--- src/rtl/branch_predictor.sv ---
// Dynamic branch direction predictor: bimodal (GHR_BITS=0) or gshare saturating-counter table
// with same-cycle lookup, resolution-time training and saturating performance counters.
module branch_predictor #(
  parameter  int unsigned PC_WIDTH   = 32,
  parameter  int unsigned ENTRIES    = 64,
  parameter  int unsigned CNT_BITS   = 2,
  parameter  int unsigned GHR_BITS   = 0,
  parameter  int unsigned STAT_WIDTH = 32,
  localparam int unsigned IDX_BITS   = $clog2(ENTRIES)
) (
  input  logic                  clk,
  input  logic                  rst,
  input  logic                  pred_en,
  input  logic                  guess_valid,
  input  logic [PC_WIDTH-1:0]   guess_pc,
  output logic                  guess_taken,
  output logic [IDX_BITS-1:0]   guess_idx,
  input  logic                  upd_valid,
  input  logic [IDX_BITS-1:0]   upd_idx,
  input  logic                  upd_taken,
  input  logic                  upd_mispred,
  input  logic                  stat_clear,
  output logic [STAT_WIDTH-1:0] stat_lookups,
  output logic [STAT_WIDTH-1:0] stat_mispred
);

  localparam int unsigned           GHR_W     = (GHR_BITS > 0) ? GHR_BITS : 1;
  localparam logic [CNT_BITS-1:0]   CNT_MAX   = '1;
  localparam logic [CNT_BITS-1:0]   CNT_INIT  = CNT_BITS'((1 << (CNT_BITS - 1)) - 1);
  localparam logic [STAT_WIDTH-1:0] STAT_MAX  = '1;

  logic [CNT_BITS-1:0]   cnt_q [ENTRIES];
  logic [CNT_BITS-1:0]   cnt_d [ENTRIES];
  logic [GHR_W-1:0]      ghr_q, ghr_d;
  logic [STAT_WIDTH-1:0] lookups_q, lookups_d;
  logic [STAT_WIDTH-1:0] mispred_q, mispred_d;
  logic [IDX_BITS-1:0]   hist_idx;
  logic                  unused_pc;

  // Only the word-index bits of the PC select an entry; the rest alias freely.
  assign unused_pc = ^{guess_pc[PC_WIDTH-1:IDX_BITS+2], guess_pc[1:0]};

  // Lookup reads the registered table, so a same-cycle update is not yet visible.
  always_comb begin
    hist_idx = '0;
    if (GHR_BITS > 0) hist_idx = IDX_BITS'(ghr_q);
    guess_idx   = guess_pc[IDX_BITS+1:2] ^ hist_idx;
    guess_taken = pred_en & cnt_q[guess_idx][CNT_BITS-1];
  end

  always_comb begin
    cnt_d = cnt_q;
    ghr_d = ghr_q;
    if (upd_valid) begin
      if (upd_taken && (cnt_q[upd_idx] != CNT_MAX)) begin
        cnt_d[upd_idx] = cnt_q[upd_idx] + CNT_BITS'(1);
      end else if (!upd_taken && (cnt_q[upd_idx] != '0)) begin
        cnt_d[upd_idx] = cnt_q[upd_idx] - CNT_BITS'(1);
      end
      if (GHR_BITS > 0) ghr_d = GHR_W'({ghr_q, upd_taken});
    end
  end

  // Saturating statistics; a clear wins over a same-cycle increment.
  always_comb begin
    lookups_d = lookups_q;
    mispred_d = mispred_q;
    if (stat_clear) begin
      lookups_d = '0;
      mispred_d = '0;
    end else begin
      if (guess_valid && (lookups_q != STAT_MAX)) lookups_d = lookups_q + STAT_WIDTH'(1);
      if (upd_valid && upd_mispred && (mispred_q != STAT_MAX)) begin
        mispred_d = mispred_q + STAT_WIDTH'(1);
      end
    end
  end

  always_ff @(posedge clk or negedge rst) begin
    if (!rst) begin
      for (int i = 0; i < int'(ENTRIES); i++) cnt_q[i] <= CNT_INIT;
      ghr_q     <= '0;
      lookups_q <= '0;
      mispred_q <= '0;
    end else begin
      cnt_q     <= cnt_d;
      ghr_q     <= ghr_d;
      lookups_q <= lookups_d;
      mispred_q <= mispred_d;
    end
  end

  assign stat_lookups = lookups_q;
  assign stat_mispred = mispred_q;

endmodule
--- config.mk ---
export PLATFORM = ihp-sg13g2
export DESIGN_NAME = branch_predictor
export DESIGN_NICKNAME = d
export VERILOG_FILES = /design/src/rtl/branch_predictor.sv
export SDC_FILE = /design/constraint.sdc
export NUM_CORES = 1
export LEC_CHECK = 0
export BUFFER_PORTS_ARGS = -buffer_cell sg13g2_buf_2
export CAP_MARGIN = 40
export CORE_AREA = 35 35 335 338
export CTS_BUF_LIST = sg13g2_buf_4 sg13g2_buf_8
export CTS_CLUSTER_SIZE = 4
export DETAILED_ROUTE_END_ITERATION = 10
export DIE_AREA = 0 0 370 373
export SYNTH_ARGS = -nofsm -noshare
export SYNTH_HDL_FRONTEND = slang
export SYNTH_SLANG_ARGS = --single-unit
--- constraint.sdc ---
create_clock -name clk -period 2.3 [get_ports clk]
set_clock_uncertainty 0.2 [all_clocks]
set_input_delay 0.115 -clock clk [delete_from_list [all_inputs] [get_ports clk]]
set_output_delay 0.115 -clock clk [all_outputs]
set_load 0.02 [all_outputs]
--- ihp-sg13g2_excerpts/config.mk ---
# From ihp-sg13g2/config.mk (excerpt)
# A value set with ?= is a default, which the design's own settings replace.
export DONT_USE_CELLS += \
sg13g2_lgcp_1 \
sg13g2_sighold \
sg13g2_slgcp_1 \
sg13g2_dfrbp_2
export IO_PLACER_V ?= Metal2
export IO_PLACER_H ?= Metal3
export CORE_MARGIN ?= 17.5
export PLACE_DENSITY ?= 0.65
export MIN_ROUTING_LAYER    ?= Metal2
export MAX_ROUTING_LAYER    ?= Metal5
--- ihp-sg13g2_excerpts/tech.lef ---
# From ihp-sg13g2/lef/sg13g2_tech.lef (excerpt)
LAYER Metal1
  TYPE ROUTING ;
  DIRECTION HORIZONTAL ;
  PITCH 0.42 ;
  WIDTH 0.16 ;
END Metal1
LAYER Metal2
  TYPE ROUTING ;
  DIRECTION VERTICAL ;
  PITCH 0.48 ;
  WIDTH 0.20 ;
END Metal2
LAYER Metal3
  TYPE ROUTING ;
  DIRECTION HORIZONTAL ;
  PITCH 0.42 ;
  WIDTH 0.20 ;
END Metal3
LAYER Metal4
  TYPE ROUTING ;
  DIRECTION VERTICAL ;
  PITCH 0.48 ;
  WIDTH 0.20 ;
END Metal4
LAYER Metal5
  TYPE ROUTING ;
  DIRECTION HORIZONTAL ;
  PITCH 0.42 ;
  WIDTH 0.20 ;
END Metal5
# From ihp-sg13g2/lef/sg13g2_stdcell.lef (excerpt)
SITE CoreSite
  CLASS CORE ;
  SIZE 0.48 BY 3.78 ;
END CoreSite
--- ihp-sg13g2_excerpts/setRC.tcl ---
# From ihp-sg13g2/setRC.tcl (excerpt)
# kohm/um and pF/um, for estimates until the routed wires are extracted.
set_layer_rc -layer Metal2 -resistance 2.53519E-03 -capacitance 1.69121E-04
set_layer_rc -layer Metal3 -resistance 1.54329E-03 -capacitance 1.82832E-04
set_layer_rc -layer Metal4 -resistance 6.31424E-04 -capacitance 1.66454E-04
set_layer_rc -layer Metal5 -resistance 6.84051E-04 -capacitance 8.57431E-05
set_wire_rc -signal -resistance 2.07259E-03 -capacitance 1.73072E-04
set_wire_rc -clock -resistance 2.48603E-03 -capacitance 1.44812E-04
--- ihp-sg13g2_excerpts/cells.lib ---
/* An excerpt, not the whole library; the values are those that the flow read. Cells: for some kinds
   of gate, the type with the most total area after synthesis of the first run. It also covers part
   of the worst setup path after synthesis of the first run. Delay tables are given for some arcs of
   that path, cut to the rows and columns near its slews and loads. Where several tables fit an
   arc's edges, the slowest sets its delay; tables that set no delay on this path are left out.
   Everything else is left out. */
/* ihp-sg13g2/lib/sg13g2_stdcell_typ_1p20V_25C.lib */
library (sg13g2_stdcell_typ_1p20V_25C) {
  delay_model : table_lookup;
  capacitive_load_unit (1,pf);
  leakage_power_unit : "1pW";
  time_unit : "1ns";
  voltage_unit : "1V";
  nom_temperature : 25;
  nom_voltage : 1.2;
  operating_conditions (sg13g2_stdcell_typ_1p20V_25C) {
    process : 1;
    temperature : 25;
    voltage : 1.2;
  }
  lu_table_template (TIMING_DELAY_7x7ds1) {
    variable_1 : input_net_transition;
    variable_2 : total_output_net_capacitance;
  }
  cell (sg13g2_a221oi_1) {
    area : 14.5152;
    pin (Y) {
      direction : "output";
      function : "!((A1*A2)+(B1*B2)+C1)";
      timing () {
        related_pin : "B1";
        timing_sense : negative_unate;
        timing_type : combinational;
        when : "(A1 * !A2 * B2 * !C1)";
        cell_rise (TIMING_DELAY_7x7ds1) {
          index_1 ("0.0186, 0.0966, 0.174");
          index_2 ("0.001, 0.0234");
          values ( \
            "0.0954356, 0.296232", \
            "0.122105, 0.32595", \
            "0.141586, 0.351917" \
          );
        }
      }
    }
    pin (A1) {
      direction : "input";
      capacitance : 0.00296655;
      rise_capacitance : 0.00294125;
      fall_capacitance : 0.00299185;
    }
    pin (A2) {
      direction : "input";
      capacitance : 0.00300247;
      rise_capacitance : 0.00305076;
      fall_capacitance : 0.00295419;
    }
    pin (B1) {
      direction : "input";
      capacitance : 0.00292453;
      rise_capacitance : 0.00291621;
      fall_capacitance : 0.00293285;
    }
    pin (B2) {
      direction : "input";
      capacitance : 0.00302059;
      rise_capacitance : 0.00308525;
      fall_capacitance : 0.00295594;
    }
    pin (C1) {
      direction : "input";
      capacitance : 0.0028559;
      rise_capacitance : 0.00293337;
      fall_capacitance : 0.00277843;
    }
  }
  cell (sg13g2_and2_1) {
    area : 9.072;
    pin (X) {
      direction : "output";
      function : "(A*B)";
      timing () {
        related_pin : "B";
        timing_sense : positive_unate;
        timing_type : combinational;
        cell_fall (TIMING_DELAY_7x7ds1) {
          index_1 ("0.0186, 0.0966");
          index_2 ("0.001, 0.0234, 0.039");
          values ( \
            "0.0614448, 0.117965, 0.153018", \
            "0.0973659, 0.155017, 0.190214" \
          );
        }
      }
    }
    pin (A) {
      direction : "input";
      capacitance : 0.00254256;
      rise_capacitance : 0.00254437;
      fall_capacitance : 0.00254074;
    }
    pin (B) {
      direction : "input";
      capacitance : 0.00253612;
      rise_capacitance : 0.0025895;
      fall_capacitance : 0.00248274;
    }
  }
  cell (sg13g2_buf_4) {
    area : 14.5152;
    pin (X) {
      direction : "output";
      function : "A";
      timing () {
        related_pin : "A";
        timing_sense : positive_unate;
        timing_type : combinational;
        cell_fall (TIMING_DELAY_7x7ds1) {
          index_1 ("0.0186, 0.0966, 0.174");
          index_2 ("0.001, 0.0936");
          values ( \
            "0.0624446, 0.126646", \
            "0.0998451, 0.165055", \
            "0.124525, 0.191821" \
          );
        }
      }
    }
    pin (A) {
      direction : "input";
      capacitance : 0.00370215;
      rise_capacitance : 0.0038592;
      fall_capacitance : 0.00354511;
    }
  }
  cell (sg13g2_dfrbpq_1) {
    area : 48.9888;
    cell_leakage_power : 510.516;
    pin (Q) {
      direction : "output";
      function : "IQ";
    }
    pin (CLK) {
      direction : "input";
      capacitance : 0.00276968;
      rise_capacitance : 0.00296935;
      fall_capacitance : 0.00253673;
    }
    pin (D) {
      direction : "input";
      capacitance : 0.00141962;
      rise_capacitance : 0.00140953;
      fall_capacitance : 0.00142972;
    }
    pin (RESET_B) {
      direction : "input";
      capacitance : 0.00508666;
      rise_capacitance : 0.00509659;
      fall_capacitance : 0.00507838;
    }
    ff (IQ,IQN) {
      clear : "RESET_B'";
      clocked_on : "CLK";
      next_state : "D";
    }
  }
  cell (sg13g2_mux2_1) {
    area : 18.144;
    pin (X) {
      direction : "output";
      function : "(!S*A0)+(S*A1)";
      timing () {
        related_pin : "S";
        timing_sense : negative_unate;
        timing_type : combinational;
        when : "(A0 * !A1)";
        cell_fall (TIMING_DELAY_7x7ds1) {
          index_1 ("0.0186, 0.0966");
          index_2 ("0.001, 0.0234");
          values ( \
            "0.138607, 0.204684", \
            "0.171992, 0.237997" \
          );
        }
      }
    }
    pin (A0) {
      direction : "input";
      capacitance : 0.00278055;
      rise_capacitance : 0.00282301;
      fall_capacitance : 0.00273808;
    }
    pin (A1) {
      direction : "input";
      capacitance : 0.00288461;
      rise_capacitance : 0.0029269;
      fall_capacitance : 0.00284232;
    }
    pin (S) {
      direction : "input";
      capacitance : 0.00505031;
      rise_capacitance : 0.00509659;
      fall_capacitance : 0.00500403;
    }
  }
  cell (sg13g2_mux4_1) {
    area : 38.1024;
    cell_leakage_power : 464.975;
    pin (X) {
      direction : "output";
      function : "(A0*(!S0*!S1))+(A1*(S0*!S1))+(A2*(!S0*S1))+(A3*(S0*S1))";
    }
    pin (A0) {
      direction : "input";
      capacitance : 0.0027824;
      rise_capacitance : 0.00282588;
      fall_capacitance : 0.00273892;
    }
    pin (A1) {
      direction : "input";
      capacitance : 0.00275974;
      rise_capacitance : 0.00280055;
      fall_capacitance : 0.00271894;
    }
    pin (A2) {
      direction : "input";
      capacitance : 0.00278105;
      rise_capacitance : 0.0028228;
      fall_capacitance : 0.0027393;
    }
    pin (A3) {
      direction : "input";
      capacitance : 0.00284281;
      rise_capacitance : 0.00288339;
      fall_capacitance : 0.00280222;
    }
    pin (S0) {
      direction : "input";
      capacitance : 0.00824878;
      rise_capacitance : 0.00983066;
      fall_capacitance : 0.0066669;
    }
    pin (S1) {
      direction : "input";
      capacitance : 0.00501805;
      rise_capacitance : 0.0050733;
      fall_capacitance : 0.0049628;
    }
  }
  cell (sg13g2_nand4_1) {
    area : 10.8864;
    pin (Y) {
      direction : "output";
      function : "!(A*B*C*D)";
      timing () {
        related_pin : "C";
        timing_sense : negative_unate;
        timing_type : combinational;
        cell_fall (TIMING_DELAY_7x7ds1) {
          index_1 ("0.0186, 0.0966");
          index_2 ("0.001, 0.0234");
          values ( \
            "0.0791897, 0.257114", \
            "0.10484, 0.287102" \
          );
        }
      }
    }
    pin (A) {
      direction : "input";
      capacitance : 0.00287103;
      rise_capacitance : 0.00290247;
      fall_capacitance : 0.00283958;
    }
    pin (B) {
      direction : "input";
      capacitance : 0.00301034;
      rise_capacitance : 0.00310698;
      fall_capacitance : 0.00291369;
    }
    pin (C) {
      direction : "input";
      capacitance : 0.00302907;
      rise_capacitance : 0.00313842;
      fall_capacitance : 0.00291972;
    }
    pin (D) {
      direction : "input";
      capacitance : 0.00299934;
      rise_capacitance : 0.00312127;
      fall_capacitance : 0.00287742;
    }
  }
  cell (sg13g2_nor2b_1) {
    area : 9.072;
    pin (Y) {
      direction : "output";
      function : "!(A+!B_N)";
      timing () {
        related_pin : "B_N";
        timing_sense : positive_unate;
        timing_type : combinational;
        cell_fall (TIMING_DELAY_7x7ds1) {
          index_1 ("0.0186, 0.0966");
          index_2 ("0.001, 0.0234");
          values ( \
            "0.0589287, 0.112919", \
            "0.0923238, 0.147495" \
          );
        }
      }
    }
    pin (A) {
      direction : "input";
      capacitance : 0.00292348;
      rise_capacitance : 0.00299738;
      fall_capacitance : 0.00284958;
    }
    pin (B_N) {
      direction : "input";
      capacitance : 0.00226593;
      rise_capacitance : 0.00229613;
      fall_capacitance : 0.00223574;
    }
  }
  cell (sg13g2_o21ai_1) {
    area : 9.072;
    cell_leakage_power : 126.64;
    pin (Y) {
      direction : "output";
      function : "!((A1+A2)*B1)";
    }
    pin (A1) {
      direction : "input";
      capacitance : 0.00337155;
      rise_capacitance : 0.00346418;
      fall_capacitance : 0.00327892;
    }
    pin (A2) {
      direction : "input";
      capacitance : 0.0033406;
      rise_capacitance : 0.00352754;
      fall_capacitance : 0.00315366;
    }
    pin (B1) {
      direction : "input";
      capacitance : 0.00320963;
      rise_capacitance : 0.00329962;
      fall_capacitance : 0.00311964;
    }
  }
  cell (sg13g2_or4_1) {
    area : 14.5152;
    pin (X) {
      direction : "output";
      function : "(A+B+C+D)";
      timing () {
        related_pin : "A";
        timing_sense : positive_unate;
        timing_type : combinational;
        cell_fall (TIMING_DELAY_7x7ds1) {
          index_1 ("0.0186, 0.0966");
          index_2 ("0.001, 0.0234");
          values ( \
            "0.186325, 0.273292", \
            "0.21251, 0.299456" \
          );
        }
      }
    }
    pin (A) {
      direction : "input";
      capacitance : 0.00258785;
      rise_capacitance : 0.00260102;
      fall_capacitance : 0.00257468;
    }
    pin (B) {
      direction : "input";
      capacitance : 0.00249715;
      rise_capacitance : 0.00253225;
      fall_capacitance : 0.00246206;
    }
    pin (C) {
      direction : "input";
      capacitance : 0.00246439;
      rise_capacitance : 0.00251537;
      fall_capacitance : 0.00241342;
    }
    pin (D) {
      direction : "input";
      capacitance : 0.00238229;
      rise_capacitance : 0.00248657;
      fall_capacitance : 0.00227801;
    }
  }
}
# --- Use of the excerpt's cells after synthesis of the first run ---
synth_cells_by_type:
  columns: ["lib_cell", "count", "total_area_um2"]
  rows:
  - ["dfrbpq_1", 192, 9405.8]
  - ["o21ai_1", 166, 1506.0]
  - ["mux4_1", 38, 1447.9]
  - ["a221oi_1", 69, 1001.5]
  - ["nand4_1", 47, 511.7]
  - ["mux2_1", 25, 453.6]
  - ["buf_4", 17, 246.8]
  - ["and2_1", 27, 244.9]
  - ["nor2b_1", 20, 181.4]
  - ["or4_1", 2, 29.0]
  - ["other types (27)", 795, 7249.6]
  - ["total", 1398, 22278.3]

# --- Worst setup path after synthesis of the first run, arc by arc ---
# OpenSTA, ideal clock, no wires.
synth_path_start:
  path_kind: "input port to flip-flop"
  input_arrival_ns: 0.1150
synth_path_arcs:
  columns: ["lib_cell", "arc", "edge_in_out", "input_slew_ns", "load_cap_pF", "arc_delay_ns", "out_arrival_ns"]
  rows:
  - ["buf_16", "A to X", "fall to fall", 0.0000, 0.0602, 0.0648, 0.1798]
  - ["buf_16", "A to X", "fall to fall", 0.0266, 0.0562, 0.0767, 0.2565]
  - ["buf_8", "A to X", "fall to fall", 0.0267, 0.0392, 0.0803, 0.3369]
  - ["nor2b_1", "B_N to Y", "fall to fall", 0.0304, 0.0029, 0.0686, 0.4054]
  - ["a22oi_1", "B1 to Y", "fall to rise", 0.0238, 0.0031, 0.0717, 0.4771]
  - ["nand4_1", "C to Y", "rise to fall", 0.0674, 0.0025, 0.1072, 0.5843]
  - ["and2_1", "B to X", "fall to fall", 0.0712, 0.0084, 0.1046, 0.6889]
  - ["or4_1", "A to X", "fall to fall", 0.0379, 0.0036, 0.2027, 0.8916]
  - ["buf_4", "A to X", "fall to fall", 0.0440, 0.0237, 0.0904, 0.9820]
  - ["o21ai_1", "A2 to Y", "fall to rise", 0.0336, 0.0039, 0.0845, 1.0665]
  - ["buf_4", "A to X", "rise to rise", 0.0794, 0.0535, 0.1467, 1.2132]
  - ["mux2_1", "S to X", "rise to fall", 0.0703, 0.0029, 0.1664, 1.3797]
  - ["a221oi_1", "B1 to Y", "fall to rise", 0.0366, 0.0014, 0.1053, 1.4850]
synth_path_end:
  arrival_ns: 1.4850
  t_required_ns: 1.9622
  slack_ns: 0.4772

==> reports/results.tsv, run 1 <==
stage	metric	value	unit
floorplan	Tap Count	0	
grt	pin count of the biggest net entering global routing	17	
clocking	Setup Buffers After CTS	0	
floorplan	initial core utilization	0.249	
grt	grt total ovfl	0	
floorplan	die width	370	um
floorplan	Die H	373	um
sta	Max transition margin	0.800	
grt	initial antenna violation count	0	
pwr	sw frac	0.219	
grt	GRT Util Overall	0.0516	
grt	vias in the first global route	11700	
setup_path	critical-path cell list	dlygate4sd3_1 -> buf_2 -> buf_1 -> nor2b_1 -> and2_1 -> and2_1 -> nor4_2 -> buf_2 -> buf_2 -> buf_1 -> buf_1 -> nand4_1 -> o21ai_1 -> a221oi_1	
sta	Setup Viol. Count Final	0	
setup_path	CP max-delay cell	dlygate4sd3_1	
final_layout	share of cells above drive strength 1	0.135	
setup_path	arrival time at the worst endpoint	2.19	ns
clocking	CTS sink cnt	192	
place	Placed Area	23500	um^2
floorplan	die area	138000	um^2
synthesis	Yosys top cell area share	0.422	
route	initial DRC count	728	
clocking	cts bufs inserted	49	
final_layout	Inserted Diodes	0	
setup_path	startpoint types	input port	
setup_path	CP Data Required Time	2.28	ns
pwr	Leakage	4.16	uW
route	Metal4 WL post-DR	3300	um
route	WL final	56000	um
place	port bufs	90	
clocking	CTS tree	done	
setup_path	reg-to-reg slack, setup	0.16	ns
clocking	H-tree levels	5	
pwr	peak supply drop	3320	uV
route	mean routed wirelength per cell	34.7	um
pwr	clock power share	0.274	
pwr	Cell Int Power	7280	uW
clocking	Worst-Skew Late Latency	0.32	ns
route	DR WL Metal3	27200	um
sta	period utilisation layout	0.963	
synthesis	dominant cells by area after synthesis	dfrbpq_1, o21ai_1, mux4_1	
pwr	combinational power share	0.156	
floorplan	Ports	117	
grt	routing usage on Metal3	0.0898	
final_layout	fin nets	1661	
job	max-cap viol count	0	
grt	global-route wire length before repair	84200	um
floorplan	num rows	79	
setup_path	Crit Path Class	in -> reg	
setup_path	path depth of the worst reg2reg path	12	
pwr	Net Sw Power	2040	uW
sta	final hold vios	0	
route	Residual DRC	0	
sta	FMAX	451	MHz
outcome	failing checks	fanout limit	
synthesis	sequential cell area fraction in the yosys report	0.422	
place	final RePlAce weighted congestion	0.535	
synthesis	Synth warnings	1	
sta	Tmin final	2.22	ns
sta	setup ws final	0.0846	ns
setup_path	Crit path largest cell delay	0.37	ns
grt	GR Util Metal4	0.00343	
sta	worst slew pin tran	0.500	ns
clocking	CTS clk-pin slew, worst paths	0.03	ns
route	Routed Metal2 length	25500	um
route	vias per cell	7.20	
final_layout	synth-to-layout area growth	11.0	%
route	via count	11600	
setup_path	crit-path max FO	8	
grt	busiest grt layer	Metal2	
route	Detailed Routing Iterations Pass 1	4	
place	hpwl dp	43800	um
floorplan	core box area	89400	um^2
synthesis	unique cell type count in the Yosys netlist	37	
sta	RSZ-0062 raised after global routing	false	
synthesis	Mapped Cells	1398	
setup_path	CP Capture Type	flop	
sta	max-slew violations	0	
hold_path	Hold Crit Class	in -> reg	
final_layout	commonest non-fill, non-tap cell in the layout	dfrbpq_1	
synthesis	total nets after synthesis	1444	
outcome	outcome	finished, violations left	
clocking	Clock Path Buffers	3	
route	Routed Antenna Nets	0	
sta	max-fanout violation count	1	
final_layout	fin area	24700	um^2
pwr	power density cells	377	nW/um^2
pwr	sequential fraction of design power	0.570	
synthesis	flops & latches, synth	192	
hold_path	Min-Delay Path Depth	5	
final_layout	most frequent cells in the layout	dfrbpq_1, o21ai_1, buf_1	
synthesis	Post-Syn Area per Cell	15.9	um^2
grt	Metal2 usage	0.116	
synthesis	Synth area leader	dfrbpq_1	
sta	final setup TNS	0	ns
place	pre-CTS setup slack	-0.0340	ns
synthesis	synthesized area	22300	um^2
clocking	Root Driver	buf_8	
-- power groups by stage --
stage	logic [uW]	registers, uW	clock network, uW
after floorplan	1010	5260	0
after global placement	1380	5330	0
after detailed placement	1410	5350	0
after CTS	1430	5310	2580
after global routing	1580	5340	2720
final	1450	5310	2560
-- what timing repair did --
action / CTS / global route
hold buffers: 7 / 0
setup endpoints to repair: 0 / 7
hold endpoints to repair: 40 / 0
resized for setup: 0 / 1
-- worst max-delay path, delay by kind of cell --
family	cells	cell delay, ns
and+or+nand+nor	5	0.61
buffers and inverters	7	1.29
AOI/OAI and AO/OA	2	0.17
-- logic make-up after synthesis --
logic type	count (synthesis)	share of synthesized area
AND/OR/NAND/NOR	519	0.206
flip-flops	192	0.422
multiplexers	63	0.0854
buffers and inverters	207	0.0842
AO/OA/AOI/OAI	361	0.166
XOR/XNOR	56	0.0365
-- final timing paths --
check | startpoint | end
max in group asynchronous | rst | stat_lookups[15]
hold / removal | upd_mispred | stat_mispred[17]
min in group asynchronous | rst | stat_mispred[2]
setup / recovery | upd_idx[4] | cnt_q[47]
hold reg to reg | cnt_q[80] | cnt_q[80]
setup reg to reg | cnt_q[2] | cnt_q[47]
-- Yosys cell counts (all sizes together) --
library cell / count
or2: 8
nand3b: 7
nor4: 9
a21oi: 102
nand4: 47
nor2: 150
nand2: 97
a221oi: 69
a22oi: 19
nor2b: 25
inv: 66
or3: 7
nor3: 29
xnor2: 26
and3: 9
and4: 8
and2: 27
buf: 141
or4: 2
a21o: 5
mux4: 38
nand3: 79
nand2b: 15
o21ai: 166
mux2: 25
dfrbpq: 192
xor2: 30
-- layer usage --
| layer | vias up | share of wire |
|---|---|---|
| Metal1 | 5624 | - |
| Metal2 | 5489 | 0.46 |
| Metal3 | 492 | 0.48 |
| Metal4 | 13 | 0.059 |
| Metal5 | - | 0.00095 |
-- registers in the layout (all words and copies together), names as in the netlist --
register / count
cnt_q: 128
stat_lookups: 32
stat_mispred: 32
-- area by class of cell --
type	instances	area, um^2
fill	5992	64700
multi-input combinational	999	11000
sequential	192	9410
timing repair buffer	307	2810
clock buffer	49	1160
inverter	66	363
-- metrics by stage --
step | std cells | hold slack, ns | utilization | power (uW)
global route | 1613 | 0.0447 | 0.277 | 9650
finish | 1613 | 0.0244 | 0.277 | 9320
floorplan | 1398 | 0.0120 | - | 6280
detailed placement | 1557 | 0.0778 | 0.262 | 6770
global placement | 1557 | 0.0740 | 0.262 | 6710
CTS | 1613 | 0.00870 | 0.276 | 9320
No activity file was read; power rests on OpenSTA's default activity.
==> run 2, diff against run 1 <==
- ABC_AREA: default -> 1
- CORE_AREA: 35 35 335 338 -> 35 35 312 315
- DIE_AREA: 0 0 370 373 -> 0 0 347 350
==> run 2 against run 1 <==
The run ends with fanout limit, setup timing unresolved. Sequential power is 5.8% lower. Non-clock buffer count up 175. Synthesized area decreased by 15%. Die area fell by 12%. Clock power about the same. Worst setup slack got worse by 0.54 ns. Routed wire length fell by 11%. Cell count increased by 14%. Via count fell by 5.8%. Cell area increased by 2.3%. Critical endpoint is now stat_mispred[25].
==> reports/results.tsv, run 2 <==
stage	metric	value	unit	change
floorplan	num rows	73		was 79
synthesis	Mapped Cells	1366		was 1,398
route	via count	10900		was 11,600
grt	initial antenna violation count	0		unchanged
floorplan	Ports	117		unchanged
sta	final hold vios	0		unchanged
synthesis	Post-synth top flop	dfrbpq_1		unchanged
sta	FMAX	363	MHz	was 451 MHz
sta	worst slew pin tran	0.290	ns	was 0.500 ns
setup_path	arrival time at the worst endpoint	2.75	ns	was 2.19 ns
pwr	clock power share	0.298		was 0.274
outcome	failing checks	fanout limit, setup timing		was fanout limit
pwr	power density cells	337	nW/um^2	was 377 nW/um^2
pwr	sw frac	0.194		was 0.219
clocking	Root Driver	buf_8		unchanged
sta	max-slew violations	0		unchanged
setup_path	path depth of the worst reg2reg path	21		was 12
grt	pin count of the biggest net entering global routing	17		unchanged
sta	Max transition margin	0.884		was 0.800
pwr	sequential fraction of design power	0.588		was 0.570
clocking	CTS sink cnt	192		unchanged
route	initial DRC count	680		was 728
hold_path	Min-Delay Path Depth	5		unchanged
clocking	Clock Path Buffers	3		unchanged
grt	global-route wire length before repair	75700	um	was 84,200 um
pwr	Net Sw Power	1650	uW	was 2040 uW
sta	final setup TNS	-24.51	ns	was 0 ns
pwr	Cell Int Power	6860	uW	was 7280 uW
grt	GRT Util Overall	0.0521		was 0.0516
clocking	CTS tree	done		unchanged
sta	RSZ-0062 raised after global routing	true		was false
final_layout	Register Area	9420	um^2	was 9410 um^2
outcome	outcome	finished, violations left		unchanged
sta	Fin Hold WS	0.00464	ns	was 0.0244 ns
final_layout	fin nets	1878		was 1,661
clocking	H-tree levels	5		unchanged
setup_path	crit-path max FO	8		unchanged
final_layout	synth-to-layout area growth	33.1	%	was 11.0%
final_layout	commonest non-fill, non-tap cell in the layout	buf_1		was dfrbpq_1
final_layout	largest register by flop count	cnt_q		unchanged
route	Detailed Routing Iterations Pass 1	5		was 4
final_layout	most frequent cells in the layout	buf_1, dfrbpq_1, inv_1		was dfrbpq_1, o21ai_1, buf_1
final_layout	area occupied by multi-input gates	8830	um^2	was 11,000 um^2
floorplan	initial core utilization	0.249		about the same
clocking	Worst-Skew Late Latency	0.32	ns	about the same
final_layout	post-route insts no fill	1833		was 1,613
route	Routed Antenna Nets	0		unchanged
route	vias per cell	5.97		was 7.20
synthesis	Synth area leader	dfrbpq_1		unchanged
sta	setup ws final	-0.457	ns	was 0.0846 ns
pwr	combinational power share	0.114		was 0.156
floorplan	Tap Count	0		unchanged
setup_path	CP Capture Type	flop		unchanged
route	Residual DRC	0		unchanged
job	max-cap viol count	0		unchanged
final_layout	max reg flops	128		unchanged
synthesis	synthesized area	19000	um^2	was 22,300 um^2
setup_path	CP Data Required Time	2.29	ns	was 2.28 ns
clocking	cts bufs inserted	49		unchanged
synthesis	Synth top cells by count	nand2_1, dfrbpq_1, nor2_1, inv_1, o21ai_1		was dfrbpq_1, o21ai_1, nor2_1, a21oi_1, nand2_1
floorplan	die area	121000	um^2	was 138,000 um^2
floorplan	Die H	350	um	was 373 um
final_layout	share of cells above drive strength 1	0.264		was 0.135
synthesis	dominant cells by area after synthesis	dfrbpq_1, nand2_1, nor2_1		was dfrbpq_1, o21ai_1, mux4_1
place	final RePlAce weighted congestion	0.529		was 0.535
synthesis	sequential cell area fraction in the yosys report	0.495		was 0.422
floorplan	die width	347	um	was 370 um
grt	grt total ovfl	0		unchanged
place	port bufs	90		unchanged
sta	period utilisation layout	1.20		was 0.963
sta	Tmin final	2.76	ns	was 2.22 ns
floorplan	core box area	76400	um^2	was 89,400 um^2
place	hpwl dp	37900	um	was 43,800 um
route	WL final	49700	um	was 56,000 um
grt	vias in the first global route	11000		was 11,700
clocking	CTS clk-pin slew, worst paths	0.03	ns	about the same
synthesis	Post-Syn Area per Cell	13.9	um^2	was 15.9 um^2
final_layout	Core Util, Final	0.331		was 0.277
setup_path	startpoint types	flop		was input port
synthesis	flops & latches, synth	192		unchanged
sta	max-fanout violation count	1		unchanged
place	dpl cells	1698		was 1,557
final_layout	filler cell count in the final layout	5008		was 5,992
synthesis	most frequent cell after synthesis	nand2_1		was dfrbpq_1
pwr	peak supply drop	6570	uV	was 3320 uV
setup_path	Crit Path Class	reg -> reg		was in -> reg
final_layout	Inserted Diodes	0		unchanged
route	mean routed wirelength per cell	27.1	um	was 34.7 um
sta	Setup Viol. Count Final	64		was 0
synthesis	unique cell type count in the Yosys netlist	28		was 37
hold_path	Hold Crit Class	in -> reg		unchanged
synthesis	Yosys top cell area share	0.495		was 0.422
pwr	Leakage	3.34	uW	was 4.16 uW
synthesis	total nets after synthesis	1412		was 1,444
synthesis	Synth warnings	1		unchanged
## run 2: cell types whose count changed in the layout (fill, tap and decap cells not counted), moves of 56 or more
cell,delta
nand2_2,+97
buf_1,+134
a221oi_1,-56
nor2_2,+69
nand2_1,+59
inv_1,+94
## run 2: path summary, 6_finish.rpt
| kind | startpoint | end | slack [ns] |
|---|---|---|---|
| max reg2reg | stat_mispred[1] | stat_mispred[25] | -0.46 |
| min in group asynchronous | rst | stat_mispred[29] | 0.35 |
| min reg2reg | cnt_q[78] | cnt_q[78] | 0.09 |
| min | upd_mispred | stat_mispred[21] | 0.005 |
| max in group asynchronous | rst | cnt_q[43] | 0.93 |
| max | stat_mispred[1] | stat_mispred[25] | -0.46 |
## run 2: cell type report
| cell class | count | area share |
|---|---|---|
| clock inverters | 3 | 0.000645 |
| repair buffers | 482 | 0.192 |
| multi-input cells | 930 | 0.349 |
| flip-flops and latches | 192 | 0.372 |
| inverters | 177 | 0.0407 |
| clock buffers | 49 | 0.0457 |
## run 2: repair_timing
action / 4_1_cts / 5_1_grt
gates resized for setup: 88 / 156
endpoints found under the hold margin: 24 / 3
setup buffers: 71 / 22
pin swaps: 29 / 24
setup endpoints to repair: 145 / 192
hold buffers: 8 / 1
## run 2: worst max-delay path, stage by stage, from the launching register on
cell and delay, ns:
dfrbpq_2 0.19, nand2_2 0.06, nor3_2 0.09, nand4_1 0.12, buf_1 0.11, nor3_2 0.10, nand4_1 0.15, nor3_2 0.11
nand4_1 0.15, nor3_2 0.12, nand4_1 0.17, nor3_2 0.12, nand4_1 0.11, buf_2 0.11, nor3_2 0.08, nand4_1 0.16
nand2_2 0.10, buf_8 0.12, nand2_2 0.08, buf_8 0.11, nand2_2 0.03, nand2_2 0.04
## run 2: logic make-up after synthesis
logic type,after synthesis,synth area share
xor+xnor,5,0.00382
buf+inv,244,0.0812
mux,3,0.00286
simple gates,641,0.275
compound gates,281,0.143
flops,192,0.495
## run 2: per-layer routing
metal | wire length, um | vias up | track usage | part of all wire
Metal4 | 2160 | 5 | 0.00134 | 0.043
Metal3 | 21800 | 325 | 0.0849 | 0.44
Metal1 | - | 5599 | - | -
Metal5 | 50 | - | 0 | 0.0010
Metal2 | 25700 | 5017 | 0.126 | 0.52
## run 2: per-stage QoR
step                      setup WS [ns]  area, um^2  power [uW]
after floorplan                  -0.596       19200        5460
after global placement           -0.425       22200        5880
after detailed placement         -0.488       22200        5900
after CTS                        -0.351       24500        8480
after global routing             -0.645       25300        8800
final                            -0.457       25300        8510
## run 2: power by group through the flow
| stage | logic (uW) | clock network [uW] | registers [uW] |
|---|---|---|---|
| floorplan | 450 | 0 | 5010 |
| global placement | 842 | 0 | 5030 |
| detailed placement | 858 | 0 | 5040 |
| CTS | 906 | 2570 | 5000 |
| global route | 1070 | 2710 | 5030 |
| finish | 970 | 2540 | 5000 |
==> run 3, diff against run 2 <==
- CELL_PAD_IN_SITES_DETAIL_PLACEMENT: default -> 1
- CELL_PAD_IN_SITES_GLOBAL_PLACEMENT: default -> 1
- PLACE_DENSITY_LB_ADDON: default -> 0.1
==> run 3 against run 2 <==
The run still ends with fanout limit, setup timing unresolved. Combinational power increased by 2.4%. Count of clock-buffer cells in the layout did not move. Critical path depth increased by 1. Die area did not move.
==> reports/results.tsv, run 3 (synthesis results as in run 2) <==
stage	metric	value	unit	change
clocking	H-tree levels	5		unchanged
sta	final setup TNS	-30.06	ns	was -24.51 ns
job	max-cap viol count	0		unchanged
grt	global-route wire length before repair	87000	um	was 75,700 um
final_layout	largest register by flop count	cnt_q		unchanged
pwr	combinational power share	0.116		was 0.114
sta	Fin Hold WS	0.00189	ns	was 0.00464 ns
sta	Tmin final	2.85	ns	was 2.76 ns
setup_path	startpoint types	flop		unchanged
setup_path	CP Capture Type	flop		unchanged
route	via count	10700		was 10,900
final_layout	most frequent cells in the layout	buf_1, dfrbpq_1, inv_1		unchanged
floorplan	die width	347	um	unchanged
setup_path	crit-path max FO	6		was 8
route	Routed Antenna Nets	0		unchanged
pwr	Leakage	3.16	uW	was 3.34 uW
final_layout	commonest non-fill, non-tap cell in the layout	buf_1		unchanged
hold_path	Hold Crit Class	in -> reg		unchanged
route	mean routed wirelength per cell	32.1	um	was 27.1 um
final_layout	Core Util, Final	0.334		was 0.331
route	DR WL Metal3	27300	um	was 21,800 um
final_layout	fin nets	1885		was 1,878
floorplan	initial core utilization	0.249		unchanged
route	Metal4 WL post-DR	744	um	was 2160 um
place	pre-CTS setup slack	-0.602	ns	was -0.488 ns
pwr	sw frac	0.199		was 0.194
grt	initial antenna violation count	0		unchanged
grt	GRT Util Overall	0.0627		was 0.0521
place	final RePlAce weighted congestion	0.505		was 0.529
setup_path	CP top delay family	simple AND/OR/NAND/NOR gates		unchanged
grt	grt total ovfl	0		unchanged
sta	max-fanout violation count	1		unchanged
pwr	peak supply drop	6000	uV	was 6570 uV
floorplan	Ports	117		unchanged
final_layout	synth-to-layout area growth	34.4	%	was 33.1%
sta	worst slew pin tran	0.268	ns	was 0.290 ns
setup_path	CP max-delay cell	dfrbpq_2		unchanged
floorplan	Tap Count	0		unchanged
clocking	Root Driver	buf_8		unchanged
final_layout	Inserted Diodes	0		unchanged
sta	final hold vios	0		unchanged
place	dpl cells	1712		was 1,698
final_layout	share of cells above drive strength 1	0.279		was 0.264
floorplan	die area	121000	um^2	unchanged
clocking	Worst-Skew Late Latency	0.33	ns	was 0.32 ns
floorplan	num rows	73		unchanged
floorplan	core box area	76400	um^2	unchanged
clocking	cts bufs inserted	49		unchanged
sta	setup ws final	-0.555	ns	was -0.457 ns
setup_path	CP Data Required Time	2.31	ns	was 2.29 ns
route	vias per cell	5.82		was 5.97
pwr	Cell Int Power	6870	uW	was 6860 uW
outcome	outcome	finished, violations left		unchanged
route	Residual DRC	0		unchanged
place	hpwl dp	45800	um	was 37,900 um
place	port bufs	90		unchanged
sta	period utilisation layout	1.24		was 1.20
final_layout	post-route insts no fill	1838		was 1,833
pwr	Net Sw Power	1710	uW	was 1650 uW
route	Routed Metal2 length	30900	um	was 25,700 um
setup_path	arrival time at the worst endpoint	2.86	ns	was 2.75 ns
outcome	failing checks	fanout limit, setup timing		unchanged
route	WL final	59000	um	was 49,700 um
setup_path	Crit path largest cell delay	0.19	ns	about the same
route	initial DRC count	414		was 680
sta	Max transition margin	0.893		was 0.884
setup_path	combined buffer and inverter count along the critical path	5		was 4
sta	max-slew violations	0		unchanged
grt	vias in the first global route	11700		was 11,000
setup_path	Crit Path Class	reg -> reg		unchanged
clocking	CTS tree	done		unchanged
clocking	CTS sink cnt	192		unchanged
setup_path	critical-path cell list	nand2_2 -> nor3_2 -> nand4_1 -> nor3_2 -> buf_1 -> nand4_1 -> nor3_2 -> nand4_1 -> buf_2 -> nor3_2 -> nand4_1 -> buf_2 -> nor3_2 -> nand4_1 -> nor3_2 -> nand4_1 -> nand2_2 -> buf_8 -> nand2_2 -> buf_4 -> nand2_1 -> nand2_1		was nand2_2 -> nor3_2 -> nand4_1 -> buf_1 -> nor3_2 -> nand4_1 -> nor3_2 -> nand4_1 -> nor3_2 -> nand4_1 -> nor3_2 -> nand4_1 -> buf_2 -> nor3_2 -> nand4_1 -> nand2_2 -> buf_8 -> nand2_2 -> buf_8 -> nand2_2 -> nand2_2
clocking	CTS clk-pin slew, worst paths	0.03	ns	about the same
route	Detailed Routing Iterations Pass 1	4		was 5
pwr	power density cells	336	nW/um^2	was 337 nW/um^2
grt	pin count of the biggest net entering global routing	17		unchanged
floorplan	Die H	350	um	unchanged
sta	FMAX	350	MHz	was 363 MHz
sta	RSZ-0062 raised after global routing	true		unchanged
clocking	Clock Path Buffers	3		unchanged
sta	Setup Viol. Count Final	65		was 64
final_layout	max reg flops	128		unchanged
pwr	sequential fraction of design power	0.585		was 0.588
pwr	clock power share	0.299		was 0.298
==> run 3: layout make-up <==
class / instances / area [um^2]
inverters: 177 / 1020
flip-flops and latches: 192 / 9430
multi-input cells: 930 / 8840
fillers: 5613 / 50900
repair buffers: 489 / 5110
clock buffers: 49 / 1160
clock inverters: 1 / 5.44
==> run 3: what timing repair did <==
action	4_1_cts	5_1_grt
hold endpoints to repair	26	0
pin swaps	19	40
setup buffers	70	29
gates resized for setup	68	200
hold buffers	7	0
setup endpoints to repair	169	187
==> run 3: per-stage QoR <==
stage          total power [uW]  cell area, um^2
2_1_floorplan              5460            19200
3_3_place_gp               5950            22500
3_5_place_dp               5950            22500
4_1_cts                    8590            24600
5_1_grt                    8920            25600
6_report                   8580            25600
==> run 3: power by group through the flow <==
stage	clock network, uW	logic (uW)	registers (uW)
3_5_place_dp	0	898	5050
4_1_cts	2640	935	5010
2_1_floorplan	0	450	5010
3_3_place_gp	0	893	5050
6_report	2570	993	5020
5_1_grt	2770	1110	5040
==> run 3: final timing paths <==
| check | cells after the start | end | startpoint | slack, ns |
|---|---|---|---|---|
| worst max-delay path | 22 | stat_mispred[22] | stat_mispred[0] | -0.55 |
| worst min-delay path | 5 | cnt_q[92] | upd_idx[5] | 0.002 |
| worst max register to register | 22 | stat_mispred[22] | stat_mispred[0] | -0.55 |
| worst min register to register | 2 | cnt_q[110] | cnt_q[110] | 0.09 |
| max in group asynchronous | 5 | cnt_q[55] | rst | 0.96 |
| min in group asynchronous | 2 | stat_mispred[2] | rst | 0.29 |
==> run 3: layer usage <==
layer | track usage | part of all wire
Metal4 | 0.000276 | 0.013
Metal5 | 0 | 0
Metal3 | 0.107 | 0.46
Metal2 | 0.148 | 0.52
==> run 3: worst reg2reg max path, stage by stage (launching register included) <==
cell	delay [ns]
dfrbpq_2	0.19
nand2_2	0.06
nor3_2	0.12
nand4_1	0.18
nor3_2	0.14
buf_1	0.10
nand4_1	0.14
nor3_2	0.12
nand4_1	0.11
buf_2	0.11
nor3_2	0.08
nand4_1	0.13
buf_2	0.12
nor3_2	0.08
nand4_1	0.18
nor3_2	0.11
nand4_1	0.15
nand2_2	0.07
buf_8	0.09
nand2_2	0.06
buf_4	0.10
nand2_1	0.04
nand2_1	0.05
